--- src/rtl/elevator_dispatcher.sv ---
// Four-floor elevator dispatcher: latches floor calls, steers the car with stop_go/up_down, times door stops.
// Optional move watchdog enabled by defining MOVE_WDOG_EN.
module elevator_dispatcher #(
  parameter int DOOR_CYCLES = 8,
  parameter int WDOG_CYCLES = 64
) (
  input  logic       CLK,
  input  logic       RST,
  input  logic       call_valid,
  input  logic [1:0] call_floor,
  output logic       call_ready,
  input  logic [2:0] current_floor,
  output logic       stop_go,
  output logic       up_down,
  output logic       door_open,
  output logic       served_valid,
  output logic [1:0] served_floor,
  output logic       fault
);

  typedef enum logic [2:0] {S_IDLE, S_MOVE_UP, S_MOVE_DOWN, S_DOOR, S_FAULT} state_t;

  state_t     state_q, state_d;
  logic [3:0] pending_q, pending_d;
  logic       dir_q, dir_d;
  logic [7:0] door_cnt_q, door_cnt_d;
  logic       stop_go_q, stop_go_d, up_down_q, up_down_d, door_open_q, door_open_d;
  logic       served_valid_q, served_valid_d, fault_q, fault_d, call_ready_q, call_ready_d;
  logic [1:0] served_floor_q, served_floor_d;

`ifdef MOVE_WDOG_EN
  localparam int WW = $clog2(WDOG_CYCLES + 1);
  logic [WW-1:0] wdog_q, wdog_d;
  logic [2:0]    cf_prev_q;
`endif

  function automatic logic [3:0] above_mask(input logic [1:0] f);
    return 4'b1110 << f;
  endfunction

  function automatic logic [3:0] below_mask(input logic [1:0] f);
    return (4'b0001 << f) - 4'd1;
  endfunction

  logic [1:0] cf;
  logic       legal, acc, absorb;
  logic [3:0] pend_v;
  logic       here_above, here_below, door_above, door_below;
  logic       go_door, go_up, go_down, go_idle;

  always_comb begin
    cf         = current_floor[1:0];
    legal      = !current_floor[2];
    acc        = call_valid && call_ready_q;
    // While the door is open, a call for the floor being served is simply absorbed.
    absorb     = (state_q == S_DOOR) && (call_floor == served_floor_q);
    pend_v     = pending_q | ((acc && !absorb) ? (4'b0001 << call_floor) : 4'b0000);
    here_above = |(pend_v & above_mask(cf));
    here_below = |(pend_v & below_mask(cf));
    door_above = |(pend_v & above_mask(served_floor_q));
    door_below = |(pend_v & below_mask(served_floor_q));

    state_d        = state_q;
    pending_d      = pend_v;
    dir_d          = dir_q;
    door_cnt_d     = door_cnt_q;
    stop_go_d      = stop_go_q;
    up_down_d      = up_down_q;
    door_open_d    = 1'b0;
    served_valid_d = 1'b0;
    served_floor_d = served_floor_q;
    fault_d        = fault_q;
    go_door        = 1'b0;
    go_up          = 1'b0;
    go_down        = 1'b0;
    go_idle        = 1'b0;

    case (state_q)
      S_IDLE: if (legal) begin
        if (pend_v[cf])                    go_door = 1'b1;
        else if (here_above && here_below) begin
          go_up   = dir_q;
          go_down = !dir_q;
        end
        else if (here_above)               go_up   = 1'b1;
        else if (here_below)               go_down = 1'b1;
      end
      S_MOVE_UP: if (legal) begin
        if (pend_v[cf])       go_door = 1'b1;
        else if (cf == 2'd3)  go_idle = 1'b1;
      end
      S_MOVE_DOWN: if (legal) begin
        if (pend_v[cf])       go_door = 1'b1;
        else if (cf == 2'd0)  go_idle = 1'b1;
      end
      S_DOOR: begin
        door_open_d = 1'b1;
        if (door_cnt_q != 8'd0) door_cnt_d = door_cnt_q - 8'd1;
        else if (dir_q ? door_above : door_below) begin
          go_up   = dir_q;
          go_down = !dir_q;
        end
        else if (dir_q ? door_below : door_above) begin
          go_up   = !dir_q;
          go_down = dir_q;
        end
        else go_idle = 1'b1;
      end
      S_FAULT: begin
        pending_d   = 4'b0000;
        stop_go_d   = 1'b0;
      end
      default: state_d = S_IDLE;
    endcase

    if (go_door) begin
      state_d          = S_DOOR;
      pending_d        = pend_v & ~(4'b0001 << cf);
      served_valid_d   = 1'b1;
      served_floor_d   = cf;
      door_cnt_d       = 8'(DOOR_CYCLES - 1);
      stop_go_d        = 1'b0;
      door_open_d      = 1'b1;
    end
    if (go_up) begin
      state_d     = S_MOVE_UP;
      stop_go_d   = 1'b1;
      up_down_d   = 1'b1;
      dir_d       = 1'b1;
      door_open_d = 1'b0;
    end
    if (go_down) begin
      state_d     = S_MOVE_DOWN;
      stop_go_d   = 1'b1;
      up_down_d   = 1'b0;
      dir_d       = 1'b0;
      door_open_d = 1'b0;
    end
    if (go_idle) begin
      state_d     = S_IDLE;
      stop_go_d   = 1'b0;
      door_open_d = 1'b0;
    end

`ifdef MOVE_WDOG_EN
    // Count cycles spent moving without the car reporting a new floor.
    wdog_d = '0;
    if ((state_q == S_MOVE_UP || state_q == S_MOVE_DOWN) && state_d == state_q) begin
      wdog_d = (current_floor != cf_prev_q) ? '0 : wdog_q + 1'b1;
      if (wdog_d == WW'(WDOG_CYCLES)) begin
        state_d     = S_FAULT;
        stop_go_d   = 1'b0;
        door_open_d = 1'b0;
        fault_d     = 1'b1;
        pending_d   = 4'b0000;
        wdog_d      = '0;
      end
    end
`endif

    call_ready_d = (state_d != S_FAULT);
  end

  always_ff @(posedge CLK) begin
    if (!RST) begin
      state_q        <= S_IDLE;
      pending_q      <= 4'b0000;
      dir_q          <= 1'b1;
      door_cnt_q     <= 8'd0;
      stop_go_q      <= 1'b0;
      up_down_q      <= 1'b0;
      door_open_q    <= 1'b0;
      served_valid_q <= 1'b0;
      served_floor_q <= 2'd0;
      fault_q        <= 1'b0;
      call_ready_q   <= 1'b1;
    end else begin
      state_q        <= state_d;
      pending_q      <= pending_d;
      dir_q          <= dir_d;
      door_cnt_q     <= door_cnt_d;
      stop_go_q      <= stop_go_d;
      up_down_q      <= up_down_d;
      door_open_q    <= door_open_d;
      served_valid_q <= served_valid_d;
      served_floor_q <= served_floor_d;
      fault_q        <= fault_d;
      call_ready_q   <= call_ready_d;
    end
  end

`ifdef MOVE_WDOG_EN
  always_ff @(posedge CLK) begin
    if (!RST) begin
      wdog_q    <= '0;
      cf_prev_q <= 3'd0;
    end else begin
      wdog_q    <= wdog_d;
      cf_prev_q <= current_floor;
    end
  end
  assign fault = fault_q;
`else
  assign fault = 1'b0;
`endif

  assign call_ready   = call_ready_q;
  assign stop_go      = stop_go_q;
  assign up_down      = up_down_q;
  assign door_open    = door_open_q;
  assign served_valid = served_valid_q;
  assign served_floor = served_floor_q;

endmodule

--- config.mk ---
export PLATFORM = asap7
export DESIGN_NAME = elevator_dispatcher
export DESIGN_NICKNAME = d
export VERILOG_FILES = /design/src/rtl/elevator_dispatcher.sv
export SDC_FILE = /design/constraint.sdc
export NUM_CORES = 1
export LEC_CHECK = 0
export BUFFER_PORTS_ARGS = -buffer_cell BUFx2_ASAP7_75t_R
export CAP_MARGIN = 20
export CORE_ASPECT_RATIO = 2
export CORE_MARGIN = 1.2
export CORE_UTILIZATION = 64
export CORNER = WC
export DETAILED_ROUTE_END_ITERATION = 12
export MAX_ROUTING_LAYER = M5
export PLACE_DENSITY = 0.95
export SYNTH_ARGS = -nofsm -noshare
export SYNTH_HDL_FRONTEND = slang
export SYNTH_SLANG_ARGS = --single-unit
--- constraint.sdc ---
# times in ps, capacitances in fF
create_clock -name CLK -period 1210 [get_ports CLK]
set_clock_uncertainty 5 [all_clocks]
set_input_delay 242 -clock CLK [delete_from_list [all_inputs] [get_ports CLK]]
set_output_delay 242 -clock CLK [all_outputs]
set_load 0.5 [all_outputs]
--- asap7_excerpts/config.mk ---
# Some lines of asap7/config.mk
# The design's config.mk overrides what is set with ?=.
export DONT_USE_CELLS          = *x1p*_ASAP7* *xp*_ASAP7*
export DONT_USE_CELLS          += SDF* ICG*
export PLACE_DENSITY ?= 0.60
export MIN_ROUTING_LAYER       ?= M2
export MIN_CLK_ROUTING_LAYER   ?= M4
export MAX_ROUTING_LAYER       ?= M7
--- asap7_excerpts/tech.lef ---
# Some lines of asap7/lef/asap7_tech_1x_201209.lef
LAYER M1
  TYPE ROUTING ;
  DIRECTION VERTICAL ;
  PITCH 0.036 ;
  WIDTH 0.018 ;
END M1
LAYER M2
  TYPE ROUTING ;
  DIRECTION HORIZONTAL ;
  WIDTH 0.018 ;
  PITCH 0.045 0.036 ;
END M2
LAYER M3
  TYPE ROUTING ;
  DIRECTION VERTICAL ;
  PITCH 0.036 ;
  WIDTH 0.018 ;
END M3
LAYER M4
  TYPE ROUTING ;
  DIRECTION HORIZONTAL ;
  PITCH 0.048 ;
  WIDTH 0.024 ;
END M4
LAYER M5
  TYPE ROUTING ;
  DIRECTION VERTICAL ;
  PITCH 0.048 ;
  WIDTH 0.024 ;
END M5
LAYER M6
  TYPE ROUTING ;
  DIRECTION HORIZONTAL ;
  PITCH 0.064 ;
  WIDTH 0.032 ;
END M6
LAYER M7
  TYPE ROUTING ;
  DIRECTION VERTICAL ;
  PITCH 0.064 ;
  WIDTH 0.032 ;
  TYPE ROUTING ;
  DIRECTION VERTICAL ;
END M7
# Some lines of asap7/lef/asap7sc7p5t_28_R_1x_220121a.lef
SITE asap7sc7p5t
  CLASS CORE ;
  SIZE 0.054 BY 0.270 ;
END asap7sc7p5t
--- asap7_excerpts/setRC.tcl ---
# Some lines of asap7/setRC.tcl
# Resistance in kohm and capacitance in fF, per um of wire. Final timing uses extracted values instead.
set_layer_rc -layer M2 -resistance 4.62311E-02 -capacitance 1.84542E-01
set_layer_rc -layer M3 -resistance 3.63251E-02 -capacitance 1.53955E-01
set_layer_rc -layer M4 -resistance 2.03083E-02 -capacitance 1.89434E-01
set_layer_rc -layer M5 -resistance 1.93005E-02 -capacitance 1.71593E-01
set_layer_rc -layer M6 -resistance 1.18619E-02 -capacitance 1.76146E-01
set_layer_rc -layer M7 -resistance 1.25311E-02 -capacitance 1.47030E-01
set_wire_rc -signal -resistance 3.23151E-02 -capacitance 1.73323E-01
set_wire_rc -clock -resistance 5.13971E-02 -capacitance 1.44549E-01
--- asap7_excerpts/cells.lib ---
/* Excerpt of the cell library that the flow read, with its values unchanged. It holds, for a
   selection of cell families, the type with the most total area after synthesis of the first run.
   It also covers part of the worst setup path after layout of the first run. Delay tables are given
   for some arcs of that path, cut to the rows and columns near its slews and loads. Where several
   tables fit an arc's edges, the slowest sets its delay; tables that set no delay on this path are
   left out. Further tables are examples, with their first few index points only. Units and nominal
   conditions, the same in each file, are given once. Other cells, attributes and tables are
   omitted. */
/* asap7/lib/NLDM/asap7sc7p5t_AO_RVT_SS_nldm_211120.lib.gz */
library (asap7sc7p5t_AO_RVT_SS_nldm_211120) {
  delay_model : table_lookup;
  capacitive_load_unit (1,ff);
  leakage_power_unit : "1pW";
  time_unit : "1ps";
  voltage_unit : "1V";
  nom_temperature : 100;
  nom_voltage : 0.63;
  operating_conditions (PVT_0P63V_100C) {
    process : 1;
    temperature : 100;
    voltage : 0.63;
  }
  lu_table_template (delay_template_7x7_x1) {
    variable_1 : input_net_transition;
    variable_2 : total_output_net_capacitance;
  }
  cell (AO21x1_ASAP7_75t_R) {
    area : 0.08748;
    pin (Y) {
      direction : output;
      function : "(A1 * A2) + (B)";
      timing () {
        related_pin : "A1";
        timing_sense : positive_unate;
        timing_type : combinational;
        cell_fall (delay_template_7x7_x1) {
          index_1 ("10, 20, 40, 80");
          index_2 ("5.76, 11.52, 23.04");
          values ( \
            "58.1717, 86.1846, 141.979", \
            "61.0042, 89.1069, 144.897", \
            "67.0777, 95.1715, 150.938", \
            "76.6121, 104.773, 160.547" \
          );
        }
      }
    }
    pin (A1) {
      direction : input;
      capacitance : 0.514506;
      rise_capacitance : 0.514506;
      fall_capacitance : 0.50706;
    }
    pin (A2) {
      direction : input;
      capacitance : 0.528252;
      rise_capacitance : 0.528014;
      fall_capacitance : 0.528252;
    }
    pin (B) {
      direction : input;
      capacitance : 0.529141;
      rise_capacitance : 0.525341;
      fall_capacitance : 0.529141;
    }
  }
}
/* asap7/lib/NLDM/asap7sc7p5t_INVBUF_RVT_SS_nldm_220122.lib.gz */
library (asap7sc7p5t_INVBUF_RVT_SS_nldm_211120) {
  lu_table_template (delay_template_7x7_x1) {
    variable_1 : input_net_transition;
    variable_2 : total_output_net_capacitance;
  }
  cell (BUFx2_ASAP7_75t_R) {
    area : 0.0729;
    pin (Y) {
      direction : output;
      function : "A";
      timing () {
        related_pin : "A";
        timing_sense : positive_unate;
        timing_type : combinational;
        cell_fall (delay_template_7x7_x1) {
          index_1 ("5, 10, 20");
          index_2 ("1.44, 2.88, 5.76, 11.52");
          values ( \
            "27.6902, 32.3373, 40.2369, 54.6986", \
            "29.3422, 33.9744, 41.8852, 56.3616", \
            "32.9584, 37.607, 45.5072, 60.0092" \
          );
        }
      }
    }
    pin (A) {
      direction : input;
      capacitance : 0.5065;
      rise_capacitance : 0.5065;
      fall_capacitance : 0.506375;
    }
  }
  cell (INVx1_ASAP7_75t_R) {
    area : 0.04374;
    leakage_power () {
      value : 707.158;
    }
    pin (Y) {
      direction : output;
      function : "!A";
    }
    pin (A) {
      direction : input;
      capacitance : 0.578766;
      rise_capacitance : 0.578766;
      fall_capacitance : 0.578112;
    }
  }
}
/* asap7/lib/NLDM/asap7sc7p5t_OA_RVT_SS_nldm_211120.lib.gz */
library (asap7sc7p5t_OA_RVT_SS_nldm_211120) {
  lu_table_template (delay_template_7x7_x1) {
    variable_1 : input_net_transition;
    variable_2 : total_output_net_capacitance;
  }
  power_lut_template (power_template_7x7_x1) {
    variable_1 : input_transition_time;
    variable_2 : total_output_net_capacitance;
  }
  cell (OA211x2_ASAP7_75t_R) {
    area : 0.11664;
    pin (Y) {
      direction : output;
      function : "(A1 * B * C) + (A2 * B * C)";
      timing () {
        related_pin : "B";
        timing_sense : positive_unate;
        timing_type : combinational;
        when : "(A1 * A2 * C)";
        cell_fall (delay_template_7x7_x1) {
          index_1 ("20, 40");
          index_2 ("1.44, 2.88, 5.76");
          values ( \
            "57.5715, 63.7942, 73.5612", \
            "64.5959, 70.8144, 80.6286" \
          );
        }
      }
      timing () {
        related_pin : "C";
        timing_sense : positive_unate;
        timing_type : combinational;
        when : "(A1 * A2 * B)";
        cell_fall (delay_template_7x7_x1) {
          index_1 ("20, 40, 80");
          index_2 ("1.44, 2.88");
          values ( \
            "60.2558, 66.5479", \
            "67.6786, 73.9354", \
            "82.7357, 88.9136" \
          );
        }
      }
    }
    pin (A1) {
      direction : input;
      capacitance : 0.452518;
      rise_capacitance : 0.450054;
      fall_capacitance : 0.452518;
    }
    pin (A2) {
      direction : input;
      capacitance : 0.481403;
      rise_capacitance : 0.481403;
      fall_capacitance : 0.480953;
    }
    pin (B) {
      direction : input;
      capacitance : 0.364942;
      rise_capacitance : 0.364942;
      fall_capacitance : 0.359935;
    }
    pin (C) {
      direction : input;
      capacitance : 0.375156;
      rise_capacitance : 0.375156;
      fall_capacitance : 0.368269;
    }
  }
  cell (OA21x2_ASAP7_75t_R) {
    area : 0.10206;
    leakage_power () {
      value : 2495.68;
    }
    pin (Y) {
      direction : output;
      function : "(A1 * B) + (A2 * B)";
      internal_power () {
        related_pin : "B";
        when : "(!A1 * A2)";
        rise_power (power_template_7x7_x1) {
          index_1 ("5, 10, 20");
          index_2 ("1.44, 2.88");
          values ( \
            "0.137654, 0.143701", \
            "0.135728, 0.141562", \
            "0.132475, 0.137758" \
          );
        }
      }
    }
    pin (A1) {
      direction : input;
      capacitance : 0.513005;
      rise_capacitance : 0.508331;
      fall_capacitance : 0.513005;
    }
    pin (A2) {
      direction : input;
      capacitance : 0.542924;
      rise_capacitance : 0.542924;
      fall_capacitance : 0.542145;
    }
    pin (B) {
      direction : input;
      capacitance : 0.531608;
      rise_capacitance : 0.531608;
      fall_capacitance : 0.525547;
    }
  }
}
/* asap7/lib/NLDM/asap7sc7p5t_SEQ_RVT_SS_nldm_220123.lib */
library (asap7sc7p5t_SEQ_RVT_SS_nldm_220123) {
  power_lut_template (passive_power_template_7x1) {
    variable_1 : input_transition_time;
  }
  cell (DFFHQNx1_ASAP7_75t_R) {
    area : 0.2916;
    leakage_power () {
      value : 3148.24;
    }
    pin (QN) {
      direction : output;
      function : "IQN";
    }
    pin (CLK) {
      direction : input;
      capacitance : 0.446638;
      rise_capacitance : 0.446567;
      fall_capacitance : 0.446638;
      internal_power () {
        when : "(!D * !QN)";
        fall_power (passive_power_template_7x1) {
          index_1 ("5, 10, 20");
          values ( \
            "0.451302, 0.449199, 0.445102" \
          );
        }
      }
    }
    pin (D) {
      direction : input;
      capacitance : 0.524726;
      rise_capacitance : 0.524726;
      fall_capacitance : 0.518657;
    }
    ff (IQN,IQNN) {
      clocked_on : "CLK";
      next_state : "!D";
    }
  }
}
/* asap7/lib/NLDM/asap7sc7p5t_SIMPLE_RVT_SS_nldm_211120.lib.gz */
library (asap7sc7p5t_SIMPLE_RVT_SS_nldm_211120) {
  lu_table_template (delay_template_7x7_x1) {
    variable_1 : input_net_transition;
    variable_2 : total_output_net_capacitance;
  }
  cell (AND2x2_ASAP7_75t_R) {
    area : 0.08748;
    leakage_power () {
      value : 2258.46;
    }
    pin (Y) {
      direction : output;
      function : "(A * B)";
    }
    pin (A) {
      direction : input;
      capacitance : 0.447496;
      rise_capacitance : 0.447496;
      fall_capacitance : 0.437154;
    }
    pin (B) {
      direction : input;
      capacitance : 0.490388;
      rise_capacitance : 0.489888;
      fall_capacitance : 0.490388;
    }
  }
  cell (OR5x1_ASAP7_75t_R) {
    area : 0.11664;
    pin (Y) {
      direction : output;
      function : "(A) + (B) + (C) + (D) + (E)";
      timing () {
        related_pin : "D";
        timing_sense : positive_unate;
        timing_type : combinational;
        cell_fall (delay_template_7x7_x1) {
          index_1 ("20, 40");
          index_2 ("0.72, 1.44, 2.88");
          values ( \
            "72.6214, 79.7066, 90.896", \
            "75.9131, 82.9926, 94.1743" \
          );
        }
      }
    }
    pin (A) {
      direction : input;
      capacitance : 0.483058;
      rise_capacitance : 0.483058;
      fall_capacitance : 0.480976;
    }
    pin (B) {
      direction : input;
      capacitance : 0.434739;
      rise_capacitance : 0.428503;
      fall_capacitance : 0.434739;
    }
    pin (C) {
      direction : input;
      capacitance : 0.433194;
      rise_capacitance : 0.425076;
      fall_capacitance : 0.433194;
    }
    pin (D) {
      direction : input;
      capacitance : 0.434474;
      rise_capacitance : 0.424912;
      fall_capacitance : 0.434474;
    }
    pin (E) {
      direction : input;
      capacitance : 0.47167;
      rise_capacitance : 0.461119;
      fall_capacitance : 0.47167;
    }
  }
  cell (XNOR2x1_ASAP7_75t_R) {
    area : 0.17496;
    pin (Y) {
      direction : output;
      function : "(A * B) + (!A * !B)";
      timing () {
        related_pin : "B";
        timing_sense : positive_unate;
        timing_type : combinational;
        when : "A";
        cell_fall (delay_template_7x7_x1) {
          index_1 ("10, 20, 40, 80");
          index_2 ("1.44, 2.88");
          values ( \
            "31.1442, 37.9753", \
            "34.7693, 41.5887", \
            "41.4012, 48.2223", \
            "50.9787, 57.9874" \
          );
        }
      }
    }
    pin (A) {
      direction : input;
      capacitance : 1.3931;
      rise_capacitance : 1.38115;
      fall_capacitance : 1.3931;
    }
    pin (B) {
      direction : input;
      capacitance : 1.40192;
      rise_capacitance : 1.39616;
      fall_capacitance : 1.40192;
    }
  }
}
Word level (Yosys, flattened, before mapping)
Cells that the tools add are included. W data, S select, Z words.

Register bits: 23. Input bits: 8. Output and inout bits: 8. Word-level logic and storage cells: 114.

$add $sub $neg: 3. Order comparisons: 1. Equality and inequality tests: 7. Shift operators: 5. Mux-type cells: 54. Bitwise operators: 8. Reductions and logical operators: 25.

Operator list (count): $mux W1 (39); $mux W3 (8); $and A4 B4 Y4 (5); $reduce_or A4 Y1 (5); $mux W4 (3); $shl A1 B2 Y4 const A (3); $reduce_bool A8 Y1 (1); $shl A4 B2 Y4 const A (2); $sub A4 B1 Y4 const B (2); $sub A8 B1 Y8 const B (1); $eq A3 B2 Y1 const B (2); $reduce_bool A2 Y1 (3); $reduce_or A2 Y1 (3); $reduce_or A5 Y1 (1); $logic_and A1 B1 Y1 (4); $not A4 Y4 (1); $or A4 B4 Y4 (1); $pmux W1 S2 (2); $reduce_and A2 Y1 (2); $reduce_bool A4 Y1 (1); $eq A3 B1 Y1 const B (1); $eq A3 B3 Y1 const B (1); $logic_not A3 Y1 (1); $lt A2 B3 Y1 const B (1); other kinds (9) (10).

Longest topological paths before layout
Gate-level depths: netlist of the first run.

Depth after elaboration: 17. Mapped depth: 11. Mapped depth without buffers: 7.

Worst setup path after synthesis of the first run
No wires, ideal clock.

Kind: input -> register. Start: input call_floor[1]. End: register state_q[0]. Library setup time: 7.9 ps. Arrival time: 675.5 ps. Required time: 1197.1 ps. Path slack: 521.5 ps. Stages: 9. Path buffers: 2. Path through: XNOR2x1 > OR4x1 > AO21x1 > BUFx6f > AO22x2 > OR5x1 > OA211x2 > OA211x2 > BUFx6f.

Word-level cells in the longest chain between the ends: 16. Elaborated cells between the ends (all ways): 52. Classes of those cells: eq/ne: 1; shift: 1; mux: 37; bitwise: 5; reduce/logical: 8.

RTL lines: start: declaration (RTL line 10) `input logic [1:0] call_floor,`; $eq A2 B2 Y1 (RTL line 56) `absorb = (state_q == S_DOOR) && (call_floor == served_floor_q);`; $logic_and A1 B1 Y1 (RTL line 56); $logic_not A1 Y1 (RTL line 57) `pend_v = pending_q | ((acc && !absorb) ? (4'b0001 << call_floor) : 4'b0000);`; $logic_and A1 B1 Y1 (RTL line 57); $mux W4 * (RTL line 57); $or A4 B4 Y4 * (RTL line 57); $and A4 B4 Y4, on equally long branches; $reduce_or A4 Y1, on equally long branches; $mux W1 (tied with other cells) (RTL line 103) `else if (dir_q ? door_below : door_above) begin`; $mux W1, on equally long branches (RTL line 103, 81, 85); $mux W1, on equally long branches (RTL line 99, 80, 81); $mux W1, on equally long branches (RTL line 98, 79, 80); $pmux W1 S2 or $mux W1 (tied branches) (RTL line 78, 79); $mux W3 or $pmux W1 S2 (tied branches) (RTL line 125, 78); $mux W3 (RTL line 132) `if (go_down) begin`; $mux W3 * (RTL line 139) `if (go_idle) begin`; end signal: assignment (RTL line 178) `state_q <= state_d;`; end: declaration (RTL line 23) `state_t state_q, state_d;`.

Every way passes the cells marked *; elsewhere a longest branch is shown, timed or not. The select of a mux whose other input is x is not followed. A chain may end at the register's enable or synchronous reset.

Worst setup path in the final report of the first run
Ends and elaborated chain as after synthesis.

Use of the excerpt's cells after synthesis of the first run
Cells by type: DFFHQNx1 (count 23, area 6.707 um^2); OA21x2 (count 13, area 1.327 um^2); AND2x2 (count 14, area 1.225 um^2); OA211x2 (count 10, area 1.166 um^2); INVx1 (count 23, area 1.006 um^2); BUFx2 (count 10, area 0.729 um^2); AO21x1 (count 4, area 0.350 um^2); XNOR2x1 (count 1, area 0.175 um^2); OR5x1 (count 1, area 0.117 um^2); other types (27) (count 88, area 10.629 um^2); all cells (count 187, area 23.430 um^2).

Cell delays on the worst setup path of the routed design of the first run
With extracted wires. A load is pins plus wire; the timer also models wire resistance, so a delay can differ from the table's value at that load.

Kind: input -> register. Input arrival: 242.0 ps.

Arcs: BUFx2 (timing arc A -> Y, edges fall -> fall, wire delay to the input 0.0 ps, input transition 0.1 ps, load 3.48 fF, cell delay 32.3 ps); XNOR2x1 (timing arc B -> Y, edges fall -> fall, wire delay to the input 0.3 ps, input transition 25.4 ps, load 2.11 fF, cell delay 39.6 ps); OR4x1 (timing arc D -> Y, edges fall -> fall, wire delay to the input 0.3 ps, input transition 41.7 ps, load 1.41 fF, cell delay 69.1 ps); AO21x1 (timing arc A1 -> Y, edges fall -> fall, wire delay to the input 0.1 ps, input transition 31.2 ps, load 10.37 fF, cell delay 86.2 ps); AO22x2 (timing arc B1 -> Y, edges fall -> fall, wire delay to the input 0.6 ps, input transition 116.0 ps, load 4.29 fF, cell delay 78.0 ps); OR5x1 (timing arc D -> Y, edges fall -> fall, wire delay to the input 0.3 ps, input transition 35.6 ps, load 0.45 fF, cell delay 72.5 ps); OA211x2 (timing arc C -> Y, edges fall -> fall, wire delay to the input 0.0 ps, input transition 23.2 ps, load 2.66 fF, cell delay 66.6 ps); OA211x2 (timing arc B -> Y, edges fall -> fall, wire delay to the input 0.4 ps, input transition 30.7 ps, load 0.65 fF, cell delay 57.9 ps).

Arrival time: 746.4 ps. Required time: 1281.6 ps. Path slack: 535.3 ps.

==> results of run 1 <==
area by class of cell:
| cell class | instances | area, sq um |
|---|---|---|
| flip-flops and latches | 23 | 6.71 |
| inverters | 23 | 1.01 |
| tie cells | 1 | 0.0437 |
| well taps | 62 | 1.81 |
| clock buffers | 4 | 0.423 |
| repair buffers | 14 | 1.02 |
| fillers | 190 | 9.83 |
| multi-input cells | 126 | 14.4 |
power by group:
group	switching (W)	leakage [nW]	internal, W
clock network	0.00000560	7.07	0.00000473
logic	0.00000627	232	0.00000604
registers	0.00000123	61.7	0.0000193
cells in the final DEF (no fill, tap or decap), types with 4 or more instances in the layout:
master	n
OR3x1	5
DFFHQNx1	23
OR4x1	4
OA211x2	10
INVx1	23
NAND2x1	7
AND4x1	7
XNOR2x2	6
OR2x2	4
OA21x2	13
AND3x1	14
AOI22x1	4
OAI21x1	8
AO21x1	4
BUFx2	17
AND2x2	14
sequential cells by signal (all words and copies together) (netlist names):
name and count:
call_ready 1, dir_q 1, door_cnt_q 8, door_open 1
pending_q 4, served_floor 2, served_valid 1, state_q 3
stop_go 1, up_down 1
how the worst max path moves through the flow:
stage,startpoint,to,slack (ps)
after detailed placement,call_floor[1],state_q[0]$_SDFF_PN0_,455
after floorplan,call_floor[1],state_q[0]$_SDFF_PN0_,522
after global routing,call_floor[1],state_q[0]$_SDFF_PN0_,523
after global placement,call_floor[1],state_q[0]$_SDFF_PN0_,465
after CTS,call_floor[1],state_q[0]$_SDFF_PN0_,539
final,call_floor[1],state_q[0]$_SDFF_PN0_,535
per-stage QoR:
step                utilization (%)  worst slack, ps  cells  cell area (sq um)
floorplan                         -              522    187               23.4
global placement               70.9              465    249               25.0
detailed placement             70.9              455    249               25.0
CTS                            72.1              539    253               25.4
global route                   72.1              523    253               25.4
finish                         72.1              535    253               25.4
routing by layer:
layer	vias up	global-route usage, %
M1	667	-
M5	0	2.40
M6	0	-
M3	108	20.8
M7	-	-
M4	20	1.19
M2	945	14.9
cells by family (layout without fill, tap and decap cells):
family          after synthesis  after routing  synth area share [%]
simple gates                 62             62                  25.0
compound gates               57             57                  31.7
buf+inv                      37             41                  9.65
flops                        23             23                  28.6
xor+xnor                      7              7                  4.85
other cells                   1              1                 0.187
worst max-delay path, cell delays in order:
cell,delay (ps)
BUFx2,32
XNOR2x1,40
OR4x1,69
AO21x1,86
AO22x2,78
OR5x1,73
OA211x2,67
OA211x2,58
==> out/metrics.cfg, run 1 <==
[outcome]
status = finished clean

[detailed_routing]
vias = 1740
dr_wl_m3_um = 289
ant_nets = 0
drt_iter0_drc = 64
wl_per_cell_um = 1.84
wirelength_um = 466
m2Wirelength_um = 131
drt_pre_antenna_iters = 2
viasPerCell = 6.88
drcViolationCount = 0
dr.max_layer_used = M5
route.m4.wl_um = 30

[worst_setup_path]
r2r-start = state_q[2]$_SDFF_PN0_
critPathLaunchType = input pin
path_class = input pin to flip-flop
worst-endpoint-required_ps = 1282
r2r-end = state_q[0]$_SDFF_PN0_
cp_max_fo = 12
worstPathArrival_ps = 746
r2r_slack_ps = 584
end_kind = flip-flop
r2r_cells = 7

[timing]
max_slew_margin_pct = 50.0
worstMarginPinSlew_ps = 160
period_share_pct = 55.8
fin_crit_ps = 675
setup_viol = 0
fin_tns_setup_ps = 0
rsz0062_at_grt = false
hold_viol_final = 0
fmax_mhz = 1480
drv_slew = 0
timing.hold.ws_ps = 103

[place]
routabilityCongestion = 0.578
port_buffers = 14
dp_hpwl_um = 372

[pwr]
power.density_nw_per_um2 = 1710
vdd_drop_max_uv = 593
p_total_w = 0.0000435
leakagePower_nw = 301

[global_route]
grt_pass1_vias = 1662
grt_pass1_wl_um = 781
overflow = 0
grt_use_total_pct = 10.9
grt_max_degree = 18

[cts]
cts_made_buffers = 3
cts_setup_buffers = 0
cts.sinks = 23
cts_root_buf = BUFx2
cts_tree = done
cts_resized = 0
h-tree-depth = 1
postCtsHoldBufs = 0
clk_pin_slew_ps = 61
cts.path.max_buffers = 2
clock_latency_ps = 76

[yosys]
synth_ff_type = DFFHQNx1
ys_types = 36
ys_ff_latch = 23
yosysTopAreaCell = DFFHQNx1
ys_warn_count = 1
synthCells = 187
synthTopCellsByArea = DFFHQNx1, OA21x2, AND2x2
async_reset_ff_share_pct = 0
synth_area_sq_um = 23.4
syn_area_per_cell_sq_um = 0.125
syn_nets = 195
yosysSeqAreaShare_pct = 28.6
synthTopCellsByCount = DFFHQNx1, INVx1, AND2x2, AND3x1, OA21x2
synth_top_area_share_pct = 28.6

[worst_hold_path]
hold_depth = 2
hold_path.class = flip-flop to flip-flop
min_to = door_cnt_q[6]$_SDFFE_PP0P_
hold_start = door_cnt_q[6]$_SDFFE_PP0P_

[die]
initial_core_util_pct = 66.5
dieArea_sq_um = 73.2
die_w_um = 6.68
coreArea_sq_um = 35.3
die_h_um = 11.0
row_count = 31
pin_count = 16

[finish]
num_antenna_cells = 0
finalNetCount = 200
drive_gt1_share_pct = 37.7
areaGrowthSynthToFinish_pct = 8.53

[job]
max_cap_viol_count = 0

Power figures use the tool's default switching activity.
==> inputs of run 2 (changes only) <==
Settings changed: CORE_UTILIZATION 64 to 54, PLACE_DENSITY 0.95 to 0.87.
Clock period 1210 ps to 560 ps, I/O delays scaled along.
==> out/metrics.cfg, run 2 (same netlist as run 1, synthesis figures left out) <==
[die]
coreArea_sq_um = 40.9
pin_count = 16
die_w_um = 7.06
dieArea_sq_um = 82.7
row_count = 33
initial_core_util_pct = 57.3
die_h_um = 11.7

[finish]
final_common_cell = BUFx2
finalNetCount = 222
num_antenna_cells = 0
top_regs = door_cnt_q x8, pending_q x4, state_q x3
drive_gt1_share_pct = 44.1
final_area_sq_um = 27.4
final_cell_mix = BUFx2, INVx1, DFFHQNx1, AND2x2, AND3x1
top_register = door_cnt_q
areaGrowthSynthToFinish_pct = 16.9
fin_cells = 279
largest_reg_flops = 8

[timing]
rsz0062_at_grt = false
hold_viol_final = 0
max_slew_margin_pct = 69.9
fin_tns_setup_ps = 0
period_share_pct = 94.0
drv_slew = 0
fin_crit_ps = 527
setup_viol = 0
worstMarginPinSlew_ps = 96.3
fmax_mhz = 1900

[cts]
cts.sinks = 23
cts_resized = 0
clock_latency_ps = 75
cts_root_buf = BUFx2
h-tree-depth = 1
postCtsHoldBufs = 0
cts_tree = done
cts_made_buffers = 3
cts_setup_buffers = 0
cts.path.max_buffers = 2
clk_pin_slew_ps = 62

[pwr]
power.density_nw_per_um2 = 3540
comb_power_share_pct = 32.0
power_frac_seq_pct = 44.9
vdd_drop_max_uv = 1260
pwr-share-clk_pct = 23.1
switchingPower_w = 0.0000289
p_total_w = 0.0000968
leakagePower_nw = 345
p_sw_share_pct = 29.8
intPower_w = 0.0000676

[worst_setup_path]
path_class = flip-flop to flip-flop
cp_max_fo = 5
worst-path-buf-inv = 1
slowest_stage = DFFHQNx1
critPathLaunchType = flip-flop
end_kind = flip-flop
worst-endpoint-required_ps = 611
worstPathArrival_ps = 578
cp_top_family = compound AO/OA/AOI/OAI gates
path_cells = XNOR2x1 > OR4x1 > AO21x1 > BUFx2 > OA211x2 > AO22x1 > OAI21x1 > OA31x2
cpPeakStageDelay_ps = 106

[detailed_routing]
wirelength_um = 468
viasPerCell = 6.28
drcViolationCount = 0
ant_nets = 0
vias = 1751
drt_iter0_drc = 49
wl_per_cell_um = 1.68
drt_pre_antenna_iters = 3

[global_route]
overflow = 0
grt_pass1_wl_um = 746
grt_max_degree = 18
grt_use_total_pct = 9.31
grt_pass1_vias = 1708

[place]
dp_hpwl_um = 387
routabilityCongestion = 0.573
place_inst = 275
port_buffers = 14
post_dp_cell_area_sq_um = 27.0

[outcome]
status = finished clean

[worst_hold_path]
hold_path.class = input pin to flip-flop

[job]
max_cap_viol_count = 0

[run 2: cell types whose count changed in the layout (fill, tap and decap cells not counted), sizes merged]
cell  previous run  this run
BUF             18        40
[run 2: power by group through the flow]
stage	clock, W	sequential [W]	combinational [W]
floorplan	0	0.0000453	0.0000248
global placement	0	0.0000451	0.0000306
detailed placement	0	0.0000451	0.0000307
CTS	0.0000222	0.0000435	0.0000309
global route	0.0000233	0.0000437	0.0000323
finish	0.0000223	0.0000435	0.0000310
[run 2: worst paths after layout]
path / end / slack, ps / cells after the start / startpoint
max reg2reg: stop_go$_SDFFE_PP0P_ / 33 / 8 / served_floor[1]$_SDFFE_PN0P_
min: dir_q$_SDFFE_PN1P_ / 76 / 2 / RST
max: stop_go$_SDFFE_PP0P_ / 33 / 8 / served_floor[1]$_SDFFE_PN0P_
min reg2reg: door_cnt_q[6]$_SDFFE_PP0P_ / 101 / 2 / door_cnt_q[6]$_SDFFE_PP0P_
[run 2: stage by stage]
stage	hold WS [ps]	utilization (%)	setup slack (ps)
global placement	101	66.0	-0.753
floorplan	97.1	-	2.17
CTS	75.6	67.0	35.3
finish	76.2	67.0	33.3
global route	78.2	67.0	20.6
detailed placement	101	66.0	-2.72
[run 2: per-layer routing]
layer	track usage (%)	wire length (um)
M4	1.01	23
M3	18.2	284
M2	11.9	141
M5	2.74	18
M6	-	0
M7	-	0
[run 2: worst reg2reg max path, delay by kind of cell, from the launching register on]
kind | cells | stage delay (ps)
compound gates | 5 | 235
flops | 1 | 106
xor+xnor | 1 | 47
buf+inv | 1 | 50
simple gates | 1 | 66
[run 2: cell type report]
type                            count  area, sq um
Clock buffer                        4        0.423
Fill cell                         227         13.5
Inverter                           23         1.01
Multi-Input combinational cell    126         14.4
Sequential cell                    23         6.71
Tap cell                           66         1.92
Tie cell                            1       0.0437
Timing Repair Buffer               36         2.87
==> inputs of run 3 (changes only) <==
Settings changed: CELL_PAD_IN_SITES_DETAIL_PLACEMENT set to 0, CELL_PAD_IN_SITES_GLOBAL_PLACEMENT set to 2, CORE_UTILIZATION 54 to 35, PLACE_DENSITY 0.87 to 0.86.
==> out/metrics.cfg, run 3 (same netlist as run 1, synthesis figures left out) <==
[detailed_routing]
ant_nets = 0
drt_iter0_drc = 19
wirelength_um = 498
viasPerCell = 5.79
drt_pre_antenna_iters = 3
vias = 1697
drcViolationCount = 0
wl_per_cell_um = 1.70

[worst_hold_path]
hold_path.class = input pin to flip-flop

[finish]
final_util_pct = 42.4
finalNetCount = 218
drive_gt1_share_pct = 43.1
final_cell_mix = BUFx2, INVx1, DFFHQNx1, AND2x2, AND3x1
num_antenna_cells = 0
areaGrowthSynthToFinish_pct = 17.4
largest_reg_flops = 8
top_regs = door_cnt_q x8, pending_q x4, state_q x3
top_register = door_cnt_q
fill_cells = 367
final_common_cell = BUFx2

[cts]
cts.sinks = 23
cts_tree = done
clk_pin_slew_ps = 37
cts.path.max_buffers = 2
h-tree-depth = 1
postCtsHoldBufs = 0
cts_root_buf = BUFx4
cts_setup_buffers = 0
cts_resized = 0
cts_made_buffers = 3
clock_latency_ps = 77

[worst_setup_path]
end_kind = flip-flop
critPathLaunchType = flip-flop
worstPathArrival_ps = 584
path_class = flip-flop to flip-flop
cp_max_fo = 8
worst-endpoint-required_ps = 630

[pwr]
power.density_nw_per_um2 = 3430
pwr-share-clk_pct = 21.6
power_frac_seq_pct = 46.2
vdd_drop_max_uv = 1610
intPower_w = 0.0000659
leakagePower_nw = 333
comb_power_share_pct = 32.3
switchingPower_w = 0.0000282
p_sw_share_pct = 29.9

[die]
initial_core_util_pct = 36.1
pin_count = 16
row_count = 42
coreArea_sq_um = 64.9
dieArea_sq_um = 114
die_w_um = 8.19
die_h_um = 14.0

[timing]
drv_slew = 0
setup_viol = 0
timing.hold.ws_ps = 76.4
hold_viol_final = 0
max_slew_margin_pct = 69.0
fmax_mhz = 1950
worstMarginPinSlew_ps = 99.3
fin_crit_ps = 514
period_share_pct = 91.8
rsz0062_at_grt = false

[global_route]
top_usage_layer = M3
grt_util_m2_pct = 8.88
overflow = 0
grt_pass1_vias = 1758
m3_usage_pct = 15.0
grt_use_total_pct = 7.39
grt_pass1_wl_um = 809
grtUsagem4_pct = 0.649
grt_max_degree = 18

[job]
max_cap_viol_count = 0

[place]
port_buffers = 14
dp_hpwl_um = 417
routabilityCongestion = 0.506

[outcome]
status = finished clean

run 3: cell count changes in the layout (fill, tap and decap cells not counted):
cell / delta
BUFx10: -1
BUFx2: -5
BUFx4: +3
BUFx6f: -1
run 3: final timing paths:
| path | startpoint | to | slack, ps | cells past startpoint |
|---|---|---|---|---|
| hold / removal | RST | dir_q$_SDFFE_PN1P_ | 76 | 2 |
| setup reg to reg | state_q[2]$_SDFF_PN0_ | state_q[0]$_SDFF_PN0_ | 46 | 8 |
| setup / recovery | state_q[2]$_SDFF_PN0_ | state_q[0]$_SDFF_PN0_ | 46 | 8 |
| hold reg to reg | served_floor[0]$_SDFFE_PN0P_ | served_floor[0]$_SDFFE_PN0P_ | 95 | 1 |
run 3: layout make-up:
class / count / area (sq um) / area share, %
well taps: 84 / 2.45 / 8.90
clock buffers: 4 / 0.379 / 1.38
repair buffers: 32 / 2.51 / 9.11
inverters: 23 / 1.01 / 3.66
tie cells: 1 / 0.0437 / 0.159
multi-input cells: 126 / 14.4 / 52.4
flip-flops and latches: 23 / 6.71 / 24.4
run 3: layer usage:
layer | part of all wire, % | wire length (um) | up-vias
M6 | 0 | 0 | 0
M5 | 3.6 | 18 | 0
M4 | 2.0 | 10 | 17
M1 | - | - | 703
M2 | 32 | 159 | 928
M7 | 0 | 0 | -
M3 | 62 | 310 | 49
run 3: power groups by stage:
| stage | clock [W] | sequential [W] | combinational (W) |
|---|---|---|---|
| after global placement | 0 | 0.0000451 | 0.0000305 |
| after detailed placement | 0 | 0.0000451 | 0.0000305 |
| after floorplan | 0 | 0.0000453 | 0.0000248 |
| final | 0.0000204 | 0.0000436 | 0.0000305 |
| after CTS | 0.0000208 | 0.0000436 | 0.0000306 |
| after global routing | 0.0000220 | 0.0000437 | 0.0000320 |
run 3: critical path: stages (launching register included):
cell and delay (ps):
DFFHQNx1 96, INVx1 42, OR4x1 68, AO21x1 47, BUFx6f 39, OA21x2 37, OR4x1 58, OA211x2 58
OA211x2 60
run 3: through the flow:
step                      setup TNS (ps)  instance area, sq um  worst slack [ps]  std cells  power (W)
final                                  0                  27.5              46.2        293  0.0000944
after global routing                   0                  27.5              30.5        293  0.0000977
after CTS                              0                  27.5              48.6        293  0.0000950
after detailed placement          -0.727                  27.1            -0.727        289  0.0000756
after global placement            -0.971                  27.1            -0.971        289  0.0000756
after floorplan                        0                  23.4              2.17        187  0.0000701
